`src/rtl/neuron_input_packer.sv`:
```
`default_nettype none
// ============================================================================
// neuron_input_packer : packs a word stream into NEURON_INPUTS-wide vectors
// Revision 1.0
// ============================================================================
module neuron_input_packer #(
   parameter int unsigned DATA_WIDTH    = 32,
   parameter int unsigned NEURON_INPUTS = 32
) (
   input  logic                                 clk,
   input  logic                                 rst,
   input  logic                                 neuron_input_packer_clear,
   output logic                                 neuron_input_packer_ready_in,
   input  logic                                 neuron_input_packer_valid_in,
   input  logic [DATA_WIDTH-1:0]                neuron_input_packer_data_in,
   input  logic                                 neuron_input_packer_ready_out,
   output logic                                 neuron_input_packer_valid_out,
   output logic [DATA_WIDTH-1:0]                neuron_input_packer_data_out [0:NEURON_INPUTS-1],
   output logic [$clog2(NEURON_INPUTS+1)-1:0]   neuron_input_packer_count
);

   localparam int unsigned          c_cnt_w = $clog2(NEURON_INPUTS + 1);
   localparam logic [c_cnt_w-1:0]   c_last  = c_cnt_w'(NEURON_INPUTS - 1);
   localparam logic [c_cnt_w-1:0]   c_one   = c_cnt_w'(1);

   typedef enum logic [0:0] {
      ST_FILL = 1'b0,
      ST_FULL = 1'b1
   } state_t;

   state_t               state_q, state_d;
   logic [c_cnt_w-1:0]   count_q, count_d;
   logic                 w_in_hs;
   logic                 w_out_hs;
   logic                 w_wr_en;
   logic [c_cnt_w-1:0]   w_wr_idx;

   // ready_in looks through to ready_out so a full vector drains and refills in one cycle
   assign neuron_input_packer_valid_out = (state_q == ST_FULL);
   assign neuron_input_packer_ready_in  = !neuron_input_packer_clear &&
                                          ((state_q == ST_FILL) || neuron_input_packer_ready_out);
   assign neuron_input_packer_count     = count_q;

   assign w_in_hs  = neuron_input_packer_valid_in  && neuron_input_packer_ready_in;
   assign w_out_hs = neuron_input_packer_valid_out && neuron_input_packer_ready_out;

   always_comb begin
      state_d  = state_q;
      count_d  = count_q;
      w_wr_en  = 1'b0;
      w_wr_idx = count_q;
      if (neuron_input_packer_clear) begin
         state_d = ST_FILL;
         count_d = '0;
      end else begin
         case (state_q)
            ST_FILL: begin
               if (w_in_hs) begin
                  w_wr_en  = 1'b1;
                  w_wr_idx = count_q;
                  if (count_q == c_last) begin
                     count_d = '0;
                     state_d = ST_FULL;
                  end else begin
                     count_d = count_q + c_one;
                  end
               end
            end
            ST_FULL: begin
               if (w_out_hs) begin
                  state_d = ST_FILL;
                  if (w_in_hs) begin
                     // incoming word starts the next vector at slot 0
                     w_wr_en  = 1'b1;
                     w_wr_idx = '0;
                     if (NEURON_INPUTS == 1) begin
                        state_d = ST_FULL;
                     end else begin
                        count_d = c_one;
                     end
                  end
               end
            end
         endcase
      end
   end

   always_ff @(posedge clk or negedge rst) begin
      if (!rst) begin
         state_q <= ST_FILL;
         count_q <= '0;
      end else begin
         state_q <= state_d;
         count_q <= count_d;
      end
   end

   for (genvar gi = 0; gi < NEURON_INPUTS; gi++) begin : g_entry
      logic [DATA_WIDTH-1:0] entry_q;

      always_ff @(posedge clk or negedge rst) begin
         if (!rst) begin
            entry_q <= '0;
         end else if (w_wr_en && (w_wr_idx == c_cnt_w'(gi))) begin
            entry_q <= neuron_input_packer_data_in;
         end
      end

      assign neuron_input_packer_data_out[gi] = entry_q;
   end

endmodule
`default_nettype wire
```
`config.mk`:
```
export PLATFORM = asap7
export DESIGN_NAME = neuron_input_packer
export DESIGN_NICKNAME = d
export VERILOG_FILES = /design/src/rtl/neuron_input_packer.sv
export SDC_FILE = /design/constraint.sdc
export NUM_CORES = 1
export LEC_CHECK = 0
export ABC_AREA = 1
export BUFFER_PORTS_ARGS = -buffer_cell BUFx4_ASAP7_75t_R
export CORE_MARGIN = 1.2
export CORE_UTILIZATION = 35
export CORNER = TC
export CTS_CLUSTER_SIZE = 28
export DETAILED_ROUTE_END_ITERATION = 12
export GPL_ROUTABILITY_DRIVEN = 0
export SLEW_MARGIN = 15
export SYNTH_ARGS = -nofsm -noshare
export SYNTH_HDL_FRONTEND = slang
export SYNTH_SLANG_ARGS = --single-unit
```
`constraint.sdc`:
```
# times in ps, capacitances in fF
create_clock -name clk -period 430 [get_ports clk]
set_input_delay 21.5 -clock clk [delete_from_list [all_inputs] [get_ports clk]]
set_output_delay 21.5 -clock clk [all_outputs]
set_load 5 [all_outputs]
```
; ---- Word-level counts from Yosys, hierarchy flattened
; Cells that the tools add are included.
[word_totals]
ff_bits = 1031
latch_bits = 0
ramBits = 0
rom_bits = 0
inputBits = 37
output_inout_bits = 1032
elab_cells = 129
memories = 0
[op_classes]
addsub = 1
mul = 0
n_div = 0
order_cmp = 0
n_eq_ne = 35
shifts = 0
mux = 19
bitwise_logic = 1
n_reduce_logical = 39
[ops]
columns = operator, count
row1 = $eq A6 B5 Y1 const B, 17
row2 = $eq A6 B4 Y1 const B, 8
row3 = $mux W6, 8
row4 = $logic_and A1 B1 Y1, 35
row5 = $eq A6 B3 Y1 const B, 4
row6 = $pmux W6 S2, 2
row7 = $eq A6 B2 Y1 const B, 2
row8 = $mux W1, 7
row9 = $add A6 B1 Y6 const B, 1
row10 = $eq A6 B1 Y1 const B, 1
row11 = $logic_not A6 Y1, 1
row12 = $ne A3 B2 Y1 const B, 2
row13 = $pmux W1 S2, 2
row14 = $ne A3 B3 Y1 const B, 1
row15 = $reduce_and A3 Y1, 1
row16 = $logic_not A1 Y1, 1
row17 = $logic_or A1 B1 Y1, 1
row18 = $not A1 Y1, 1

; ---- Longest topological paths before layout
; Gate-level depths: netlist (run 1).
[logic_depth]
depth_word = 10
ltp_mapped = 9
mapped_depth_nobuf = 7

; ---- Worst setup path before layout (run 1)
; Ideal clock, no wire load.
[synth_path]
path_kind = register -> register
from = register state_q (netlist: neuron_input_packer_valid_out)
to = register g_entry[30].entry_q[0]
t_arrival_ps = 304.6
path_slack_ps = 97.3
path_stages_with_launch = 9
period_less_slack_ps = 332.7
path_cell_list = DFFASRHQNx1 > INVx2 > NAND2x2 > OAI21x1 > NOR2x2 > NAND2x2 > BUFx3 > NAND2x1 > OAI21x1
[synth_via]
elab_chain_len = 10
[synth_lines]
columns = item, line
row1 = "start, declared", 31  ; state_t state_q, state_d;
row2 = "start signal, assigned", 93  ; state_q <= state_d;
row3 = $not A1 Y1, "41, 56"
row4 = $logic_or A1 B1 Y1, 41  ; ((state_q == ST_FILL) || neuron_input_packer_ready_out);
row5 = $logic_and A1 B1 Y1, 40  ; assign neuron_input_packer_ready_in = !neuron_input_packer_clear &&
row6 = $logic_and A1 B1 Y1, 44  ; assign w_in_hs = neuron_input_packer_valid_in && neuron_input_packer_ready_in;
row7 = $mux W6, 72  ; if (w_in_hs) begin
row8 = $mux W6, 70  ; if (w_out_hs) begin
row9 = $pmux W6 S2, 56  ; case (state_q)
row10 = $mux W6, 52  ; if (neuron_input_packer_clear) begin
row11 = $eq A6 B5 Y1, 104  ; end else if (w_wr_en && (w_wr_idx == c_cnt_w'(gi))) begin
row12 = $logic_and A1 B1 Y1 *, 104
row13 = "end signal, assigned", 105  ; entry_q <= neuron_input_packer_data_in;
row14 = "end, declared", 99  ; logic [DATA_WIDTH-1:0] entry_q;
; Mark *: on every way between the ends. The rest lies on a longest branch, timed or not.
; A chain may end at the register's enable or synchronous reset.

; ---- Worst setup path in the final report (run 1)
[layout_path]
from = register state_q (netlist: neuron_input_packer_valid_out)
to = register g_entry[3].entry_q[24]
[layout_via]
elab_chain_len = 10
[layout_lines]
columns = item, line
row1 = $not A1 Y1, "41, 56"
row2 = $logic_or A1 B1 Y1, 41
row3 = $logic_and A1 B1 Y1, 40
row4 = $logic_and A1 B1 Y1, 44
row5 = $mux W6, 72
row6 = $mux W6, 70
row7 = $pmux W6 S2, 56
row8 = $mux W6, 52
row9 = $eq A6 B2 Y1, 104
row10 = $logic_and A1 B1 Y1 *, 104
row11 = "end signal, assigned", 105
row12 = "end, declared", 99
; Marks and branches as above.

==> impl_results.md, run 1 <==
* Status: complete, no violations
* R2R cell count at 7
* Worst Setup SP: neuron_input_packer_valid_out
* Synthesized area at 813 um^2
* WL M4 at around 3600 um
* Flops & latches, synth at a little over 1000
* Die X at ~51 um
* DR iter-0 viols at around 1100
* Nets at 7518
* Die span in y at 50.6 um
* Routed wire length at about 29000 um
* Slew Limit Fails at 0
* H-Tree Level Count at 2
* CP Data Arrival Time at roughly 500 ps
* Tightest Hold Check Type: input pin to asynchronous set/reset pin
* Avg Synthesized Cell Area at ~0.15 um^2
* Max IR drop VDD at slightly below 0.005 V
* CP Launch Type: register
* Standard-cell rows at about 180
* Final Cycle Share at a little over nine tenths
* Cell Pwr Density at between 6000 and 7000 nW/um^2
* Number of global-route vias before repair at ~51000
* Slew @ Worst Pin at about 260 ps
* Crit. End Element: register
* Max Clock Skew at between 10 and 15 ps
* Initial Util at between 30% and 40%
* Post-DP HPWL at 20200 um
* R2R Setup Slk at 15 ps
* CTS tree: built
* Post-Synthesis Cells at about 5500
* Largest net degree at the start of global routing at between 100 and 150
* RSZ-0062 raised after global routing: no
* Worst-path clk slew at 18 ps
* N_diodes at 0
* Rel. slew slack at 17.2%
* Post-DRT Antenna Nets at 0
* Critical path class: register to register
* Pre-Repair DR Iteration Count at 4
* Total gr overflow at 0
* Commonest non-fill, non-tap cell in the layout: BUFx4
* Total GRT Usage at a little over an eighth
* Clock tree buffer depth at 3
* M2 wire length at 10100 um
* Critical path endpoint: g_entry[3].entry_q[24]
* Worst-path fanout max at 34
* Synth-to-Final Area Change at 24.6%
* Synthesis Warnings at 1
* Fmax at around 2400 MHz
* Leak Pwr at around 840 nW
* Synth unique cells at 28
* DR WL/cell at around 3.6 um
* TNS Setup at 0 ps
* Reg2reg end: g_entry[3].entry_q[24]
* DP Worst Slack at ~52 ps
* Die area at about 2600 um^2
* Port bufs at ~1100
* First-pass GRT wire length at a little under 40000 um
* Fin crit period at ~410 ps
* Ports at roughly 1100
* WL M3 at roughly 14000 um
* MaxCap Viol Count at 0
* Worst skew pair latency at about 100 ps
* Num CTS Buffers at 60
* Core area at between 2000 and 2500 um^2
* Share of cells above drive strength 1 at 20.4%
* Final hold violation count at 0
* Sink Count at slightly above 1000
* # DRC at 0
* Most frequent cells in the layout: BUFx4, INVx1, DFFASRHQNx1, TIEHIx1, OAI21x1
* Post-synthesis sequential area ratio at 48.0%
* Via Count at about 60000
* RR Startpoint: neuron_input_packer_valid_out
* WP data required at between 500 and 600 ps
* PnR worst setup slack at roughly 15 ps
* Vias/cell at between 7 and 8
* Final setup vio count at 0
* CTS Root Cell: BUFx16f
-- worst min-delay path by stage --
stage	from	endpoint	slack (ps)	cells past startpoint
after floorplan	rst	g_entry[0].entry_q[0]	0.3	0
after global placement	rst	g_entry[17].entry_q[15]	30	1
after detailed placement	rst	g_entry[17].entry_q[12]	29	1
after CTS	neuron_input_packer_data_in[30]	g_entry[22].entry_q[30]	0.03	5
after global routing	neuron_input_packer_data_in[13]	g_entry[0].entry_q[13]	3	4
final	rst	g_entry[17].entry_q[21]	10	5
-- metrics by stage --
step	hold WS [ps]	total power [mW]	instances	util (%)	instance area, um^2
6_report	10.1	6.71	7977	43.8	1010
5_1_grt	2.64	6.88	7977	43.8	1010
4_1_cts	0.0306	6.73	7971	43.7	1010
3_5_place_dp	29.3	4.02	7794	42.0	973
3_3_place_gp	30.0	4.02	7794	42.0	973
2_1_floorplan	0.337	3.37	6507	-	859
-- final cells by class --
cell class	count	area, um^2
Clock buffer	93	30.9
Clock inverter	19	3.00
Fill cell	11339	1300
Inverter	1074	47.4
Multi-Input combinational cell	2912	339
Sequential cell	1031	391
Tap cell	446	13.0
Tie cell	1031	45.1
Timing Repair Buffer	1371	145
-- sequential cells by signal (all words and copies together), names as in the netlist --
name                           count
g_entry.entry_q                 1024
neuron_input_packer_count          6
neuron_input_packer_valid_out      1
-- timing repair --
action,4_1_cts,5_1_grt
hold buffers,65,2
endpoints found under the hold margin,388,8
setup endpoints to repair,0,3
setup buffers,0,0
-- report_power, final --
part / total, mW / internal [mW] / switching [mW]
Combinational: 1.85 / 0.567 / 1.28
Sequential: 2.14 / 2.08 / 0.0601
Clock: 2.72 / 1.61 / 1.11
-- Yosys cell counts --
master	number	area [um^2]
INVx1	1063	46.5
INVx2	8	0.467
BUFx6f	3	0.437
NOR3x1	1	0.160
OAI21x1	804	93.8
TIEHIx1	1	0.0437
NOR3x2	8	2.33
AND2x2	6	0.525
NAND2x1	717	62.7
OAI22x1	1	0.146
NAND2x2	6	0.875
OR3x1	1	0.0875
BUFx3	122	10.7
INVx3	3	0.219
AND3x1	2	0.175
NOR2x2	10	1.46
AOI22x1	1	0.146
NOR2x1	393	34.4
DFFASRHQNx1	1031	391
BUFx2	291	21.2
NAND3x2	4	1.17
NAND3x1	710	114
BUFx4	35	3.57
AOI21x1	171	19.9
BUFx4f	8	0.933
AO22x1	1	0.131
AO21x1	72	6.30
OA21x2	4	0.408
-- critical path, cell delays in order, from the launching register on --
cell,delay [ps]
DFFASRHQNx1,82
INVx2,30
AO21x1,44
NOR3x2,35
BUFx6f,34
BUFx3,62
NAND3x1,55
NAND2x1,15
-- kinds of logic after synthesis --
family	Yosys count	share of synthesized area, %
compound gates	1054	14.9
buf+inv	1533	10.3
flops	1031	48.0
simple gates	1858	26.8
other cells	1	0.00538
-- metal layers --
metal | up-vias | GRT usage (%) | part of all wire, %
M7 | - | 0 | 0
M6 | 0 | 0.00478 | 0.0034
M5 | 4 | 2.52 | 3.5
M4 | 846 | 5.10 | 13
M3 | 4797 | 27.0 | 49
M2 | 35768 | 29.7 | 35
M1 | 19691 | - | -
No activity file was read; power rests on OpenSTA's default activity.
==> inputs of run 2 (changes only) <==
clock period = 500 ps   (was 430 ps; I/O delays follow)
==> run 2 against run 1 <==
- sequential power shrank 14%
- routed wire length shrank 2.0%
- power shrank 15%
- clock-buffer cell count shrank 5
- core utilization shrank 0.41 points
- via count shrank 1.4%
- largest cell class unchanged
- critical path type unchanged
- register-to-register slack gained 30 ps
- design area shrank 0.93%
- die area is the same
==> impl_results.md, run 2 (synthesis results as in run 1) <==
* Status: complete, no violations (unchanged)
* # DRC at 0 (unchanged)
* Clock tree buffer depth at 3 (unchanged)
* Num CTS Buffers at 58 (was 60)
* Most frequent cells in the layout: BUFx4, INVx1, DFFASRHQNx1, TIEHIx1, OAI21x1 (unchanged)
* Standard-cell rows at 178 (unchanged)
* Final Cycle Share at 90.9% (was 96.4%)
* Final setup vio count at 0 (unchanged)
* Worst skew pair latency at 99 ps (was 103 ps)
* Rel. slew slack at 21.7% (was 17.2%)
* Worst-path fanout max at 66 (was 34)
* Die span in y at 50.6 um (unchanged)
* Pre-Repair DR Iteration Count at 6 (was 4)
* Tightest Hold Check Type: input pin to register (was input pin to asynchronous set/reset pin)
* TNS Setup at 0 ps (unchanged)
* Worst-path clk slew at 19 ps (was 18 ps)
* Nets at 7463 (was 7518)
* Die area at 2560 um^2 (unchanged)
* Post-DRT Antenna Nets at 0 (unchanged)
* R2R Setup Slk at 46 ps (was 15 ps)
* N_diodes at 0 (unchanged)
* Crit. End Element: register (unchanged)
* PnR worst setup slack at 45.7 ps (was 15.5 ps)
* Number of global-route vias before repair at 50262 (was 51297)
* Total GRT Usage at 12.9% (was 13.1%)
* Cell Pwr Density at 5650 nW/um^2 (was 6620 nW/um^2)
* Initial Util at 35.1% (unchanged)
* CTS Root Cell: BUFx16f (unchanged)
* M2 wire length at 9800 um (was 10100 um)
* Hold-fix buffers, CTS at 58 (was 65)
* WL M4 at 3680 um (was 3640 um)
* Leak Pwr at 827 nW (was 843 nW)
* First-pass GRT wire length at 38600 um (was 39300 um)
* DP Worst Slack at 95.8 ps (was 52.4 ps)
* Worst hold slack at 11.2 ps (was 10.1 ps)
* Most flops, register: g_entry.entry_q (unchanged)
* Post-DP HPWL at 19600 um (was 20200 um)
* MaxCap Viol Count at 0 (unchanged)
* DR WL/cell at 3.59 um (was 3.64 um)
* Slew Limit Fails at 0 (unchanged)
* Slew @ Worst Pin at 250 ps (was 265 ps)
* Vias/cell at 7.61 (was 7.66)
* Ports at 1069 (unchanged)
* Most common cell on crit path: BUFx10
* WL M3 at 13800 um (was 14300 um)
* Max IR drop VDD at 0.00453 V (was 0.00482 V)
* Port bufs at 1068 (unchanged)
* Core area at 2310 um^2 (unchanged)
* Share of cells above drive strength 1 at 19.7% (was 20.4%)
* WP data required at 586 ps (was 518 ps)
* Critical path's top delay family: buffers and inverters (unchanged)
* Synth-to-Final Area Change at 23.4% (was 24.6%)
* Fmax at 2200 MHz (was 2410 MHz)
* CP Launch Type: register (unchanged)
* FILL cells at 11449 (was 11339)
* Fin util at 43.4% (was 43.8%)
* Fin crit period at 454 ps (was 415 ps)
* Sink Count at 1031 (unchanged)
* Routed wire length at 28500 um (was 29000 um)
* Commonest non-fill, non-tap cell in the layout: BUFx4 (unchanged)
* Max Clock Skew at 11.4 ps (was 13.0 ps)
* H-Tree Level Count at 2 (unchanged)
* Critical path class: register to register (unchanged)
* Max FFs per register at 1024 (unchanged)
* Final hold violation count at 0 (unchanged)
* CP Data Arrival Time at 540 ps (was 502 ps)
* Combined area of the multi-input logic cells at 339 um^2 (about the same)
* Post-CTS Setup Bufs at 0 (unchanged)
* Crit-path slowest cell: DFFASRHQNx1 (unchanged)
* Register area at 391 um^2 (unchanged)
* DR iter-0 viols at 981 (was 1139)
* Die X at 50.6 um (unchanged)
* RSZ-0062 raised after global routing: no (unchanged)
* Total gr overflow at 0 (unchanged)
* CTS tree: built (unchanged)
* Bufs and invs on worst path at 3 (unchanged)
* Critical path, cell by cell: INVx2 > AO21x1 > NOR3x2 > BUFx10 > BUFx10 > NAND3x1 > NAND2x1 (was INVx2 > AO21x1 > NOR3x2 > BUFx6f > BUFx3 > NAND3x1 > NAND2x1)
* Crit-path max cell delay at 81 ps (was 82 ps)
* Via Count at 60234 (was 61106)
* Largest net degree at the start of global routing at 105 (was 103)
==> run 2: area by class of cell <==
class	count	area share, %
Sequential cell	1031	38.9
Multi-Input combinational cell	2912	33.7
Timing Repair Buffer	1318	13.7
Inverter	1074	4.72
Tie cell	1031	4.49
Clock buffer	88	2.95
Tap cell	446	1.30
Clock inverter	19	0.192
==> run 2: metal layers <==
metal  GRT usage, %  vias up
M2             28.9    35181
M1                -    19579
M3             26.1     4623
M6           0.0741        4
M7                0        -
M4             5.41      833
M5             2.78       14
==> run 2: worst reg2reg max path, stage by stage (launching register included) <==
cell and delay, ps:
DFFASRHQNx1 81, INVx2 31, AO21x1 44, NOR3x2 33
BUFx10 41, BUFx10 71, NAND3x1 127, NAND2x1 14
==> run 2: worst paths after layout <==
kind	from	to	cells past startpoint
max in group asynchronous	rst	g_entry[21].entry_q[24]	6
hold reg to reg	g_entry[12].entry_q[12]	g_entry[12].entry_q[12]	1
min in group asynchronous	rst	g_entry[3].entry_q[22]	5
setup / recovery	neuron_input_packer_valid_out	g_entry[7].entry_q[17]	7
setup reg to reg	neuron_input_packer_valid_out	g_entry[7].entry_q[17]	7
hold / removal	neuron_input_packer_data_in[24]	g_entry[16].entry_q[24]	4
==> run 2: report_power, final <==
part | switching (mW) | leakage [nW] | internal [mW]
clock network | 0.933 | 49.3 | 1.33
logic | 1.09 | 622 | 0.477
registers | 0.0517 | 155 | 1.79
total | 2.08 | 827 | 3.60
==> run 2: through the flow <==
step | power [mW] | cells | area, um^2
floorplan | 2.90 | 6507 | 859
global placement | 3.44 | 7751 | 967
detailed placement | 3.45 | 7751 | 967
CTS | 5.69 | 7916 | 1000
global route | 5.82 | 7919 | 1000
finish | 5.68 | 7919 | 1000
==> inputs of run 3 (changes only) <==
RECOVER_POWER = 50   (was not set)
==> run 3 against run 2 <==
- the flow now finishes with violations (slew limit)
- maximum frequency is 0.25% lower
- design area fell by 0.16%
- non-clock buffer count stayed put
- core utilization decreased by 0.069 points
- clock skew is 0.082 ps lower
- routed wire length barely moved
==> impl_results.md, run 3 (synthesis results as in run 1) <==
* Max Clock Skew at 11.3 ps (was 11.4 ps)
* Most frequent cells in the layout: BUFx4, INVx1, DFFASRHQNx1, TIEHIx1, OAI21x1 (unchanged)
* Final setup vio count at 0 (unchanged)
* WL M3 at 13900 um (was 13800 um)
* TNS Setup at 0 ps (unchanged)
* Sw frac at 36.6% (about the same)
* Via Count at 60170 (was 60234)
* Routed wire length at 28500 um (about the same)
* Final hold violation count at 0 (unchanged)
* Total gr overflow at 0 (unchanged)
* Internal cell power at 3.59 mW (was 3.60 mW)
* Die area at 2560 um^2 (unchanged)
* WL M4 at 3700 um (was 3680 um)
* PnR worst setup slack at 44.6 ps (was 45.7 ps)
* Final Cycle Share at 91.1% (was 90.9%)
* CP Launch Type: register (unchanged)
* H-Tree Level Count at 2 (unchanged)
* Die span in y at 50.6 um (unchanged)
* Combined area of the multi-input logic cells at 339 um^2 (unchanged)
* Net Switching at 2.08 mW (about the same)
* Part of the power in the clock network at 39.9% (about the same)
* Slew Limit Fails at 321 (was 0)
* Sequential share of power at 32.5% (was 32.4%)
* Total GRT Usage at 12.9% (unchanged)
* Clock tree buffer depth at 3 (unchanged)
* Ports at 1069 (unchanged)
* First-pass GRT wire length at 38600 um (unchanged)
* Synth-to-Final Area Change at 23.2% (was 23.4%)
* CTS Root Cell: BUFx16f (unchanged)
* CP Data Arrival Time at 542 ps (was 540 ps)
* Fin crit period at 455 ps (was 454 ps)
* Commonest non-fill, non-tap cell in the layout: BUFx4 (unchanged)
* Largest net degree at the start of global routing at 105 (unchanged)
* M2 wire length at 9760 um (was 9800 um)
* Max FFs per register at 1024 (unchanged)
* Share of cells above drive strength 1 at 19.7% (about the same)
* Post-DRT Antenna Nets at 0 (unchanged)
* Fmax at 2200 MHz (about the same)
* DP Worst Slack at 95.8 ps (unchanged)
* N_diodes at 0 (unchanged)
* Worst hold slack at 10.0 ps (was 11.2 ps)
* Core area at 2310 um^2 (unchanged)
* # DRC at 0 (unchanged)
* MaxCap Viol Count at 0 (unchanged)
* Combinational power share at 27.6% (was 27.7%)
* Nets at 7463 (unchanged)
* Num CTS Buffers at 58 (unchanged)
* Rel. slew slack at -20.4% (was 21.7%)
* Worst-path clk slew at 19 ps (about the same)
* Crit. End Element: register (unchanged)
* Sink Count at 1031 (unchanged)
* Pre-Repair DR Iteration Count at 6 (unchanged)
* Most flops, register: g_entry.entry_q (unchanged)
* DR iter-0 viols at 1025 (was 981)
* Die X at 50.6 um (unchanged)
* Critical path class: register to register (unchanged)
* Worst-path fanout max at 66 (unchanged)
* Register area at 391 um^2 (unchanged)
* CTS tree: built (unchanged)
* Cell Pwr Density at 5660 nW/um^2 (was 5650 nW/um^2)
* Status: complete, but fails checks (was complete, no violations)
* Worst skew pair latency at 98 ps (was 99 ps)
* Post-DP HPWL at 19600 um (unchanged)
* Leak Pwr at 824 nW (was 827 nW)
* Power Total at 5.67 mW (was 5.68 mW)
* R2R Setup Slk at 45 ps (was 46 ps)
* RSZ-0062 raised after global routing: no (unchanged)
* Number of global-route vias before repair at 50262 (unchanged)
* Standard-cell rows at 178 (unchanged)
* FILL cells at 11467 (was 11449)
* Initial Util at 35.1% (unchanged)
* Vias/cell at 7.60 (was 7.61)
* Max IR drop VDD at 0.00453 V (about the same)
* Port bufs at 1068 (unchanged)
* DR WL/cell at 3.60 um (was 3.59 um)
* Slew @ Worst Pin at 385 ps (was 250 ps)
* Failing checks: slew limit
* Tightest Hold Check Type: input pin to register (unchanged)
* WP data required at 587 ps (was 586 ps)
-- run 3: cell types whose count changed in the layout (fill, tap and decap cells not counted) --
| cell | previous run | this run |
|---|---|---|
| BUFx12 | 1 | 0 |
| BUFx24 | 59 | 58 |
| BUFx10 | 23 | 21 |
| INVx1 | 1063 | 1064 |
| INVx2 | 6 | 5 |
| BUFx8 | 11 | 10 |
| BUFx2 | 66 | 90 |
| BUFx6f | 65 | 58 |
| BUFx3 | 108 | 96 |
-- run 3: metrics by stage --
step / cell area (um^2) / utilization (%) / instances
4_1_cts: 1000 / 43.3 / 7916
3_5_place_dp: 967 / 41.8 / 7751
3_3_place_gp: 967 / 41.8 / 7751
2_1_floorplan: 859 / - / 6507
6_report: 1000 / 43.3 / 7919
5_1_grt: 1000 / 43.3 / 7919
-- run 3: what timing repair did --
action                                 in CTS  in global routing
setup buffers                               0                  0
hold buffers                               58                  0
endpoints found under the hold margin     333                  0
-- run 3: routing by layer --
| layer | GRT usage (%) | share of wire [%] | vias to the layer above |
|---|---|---|---|
| M1 | - | - | 19579 |
| M2 | 28.9 | 34 | 35150 |
| M3 | 26.1 | 49 | 4600 |
| M4 | 5.41 | 13 | 825 |
| M5 | 2.78 | 3.9 | 14 |
| M6 | 0.0741 | 0.11 | 2 |
| M7 | 0 | 0 | - |
-- run 3: path summary, 6_finish.rpt --
kind,start,depth (start not counted),endpoint
max in group asynchronous,rst,6,g_entry[21].entry_q[24]
min in group asynchronous,rst,5,g_entry[1].entry_q[13]
max reg2reg,neuron_input_packer_valid_out,7,g_entry[7].entry_q[20]
min reg2reg,g_entry[12].entry_q[12],1,g_entry[12].entry_q[12]
max,neuron_input_packer_valid_out,7,g_entry[7].entry_q[20]
min,neuron_input_packer_data_in[24],4,g_entry[18].entry_q[24]
-- run 3: cell type report --
cell class / count / share of cell area, %
Clock buffer: 88 / 2.96
Clock inverter: 19 / 0.192
Inverter: 1074 / 4.72
Multi-Input combinational cell: 2912 / 33.8
Sequential cell: 1031 / 39.0
Tap cell: 446 / 1.30
Tie cell: 1031 / 4.50
Timing Repair Buffer: 1318 / 13.6
-- run 3: worst max-delay path: stages (launching register included) --
cell and delay, ps:
DFFASRHQNx1 78, INVx1 42, AO21x1 46, NOR3x2 32, BUFx10 42, BUFx10 47, NAND3x1 62, NAND2x1 14
-- run 3: power groups by stage --
stage | Sequential [mW] | Clock, mW | Combinational, mW
2_1_floorplan | 1.88 | 0 | 1.02
3_3_place_gp | 1.88 | 0 | 1.56
3_5_place_dp | 1.88 | 0 | 1.57
4_1_cts | 1.84 | 2.27 | 1.58
5_1_grt | 1.85 | 2.34 | 1.63
6_report | 1.84 | 2.26 | 1.57
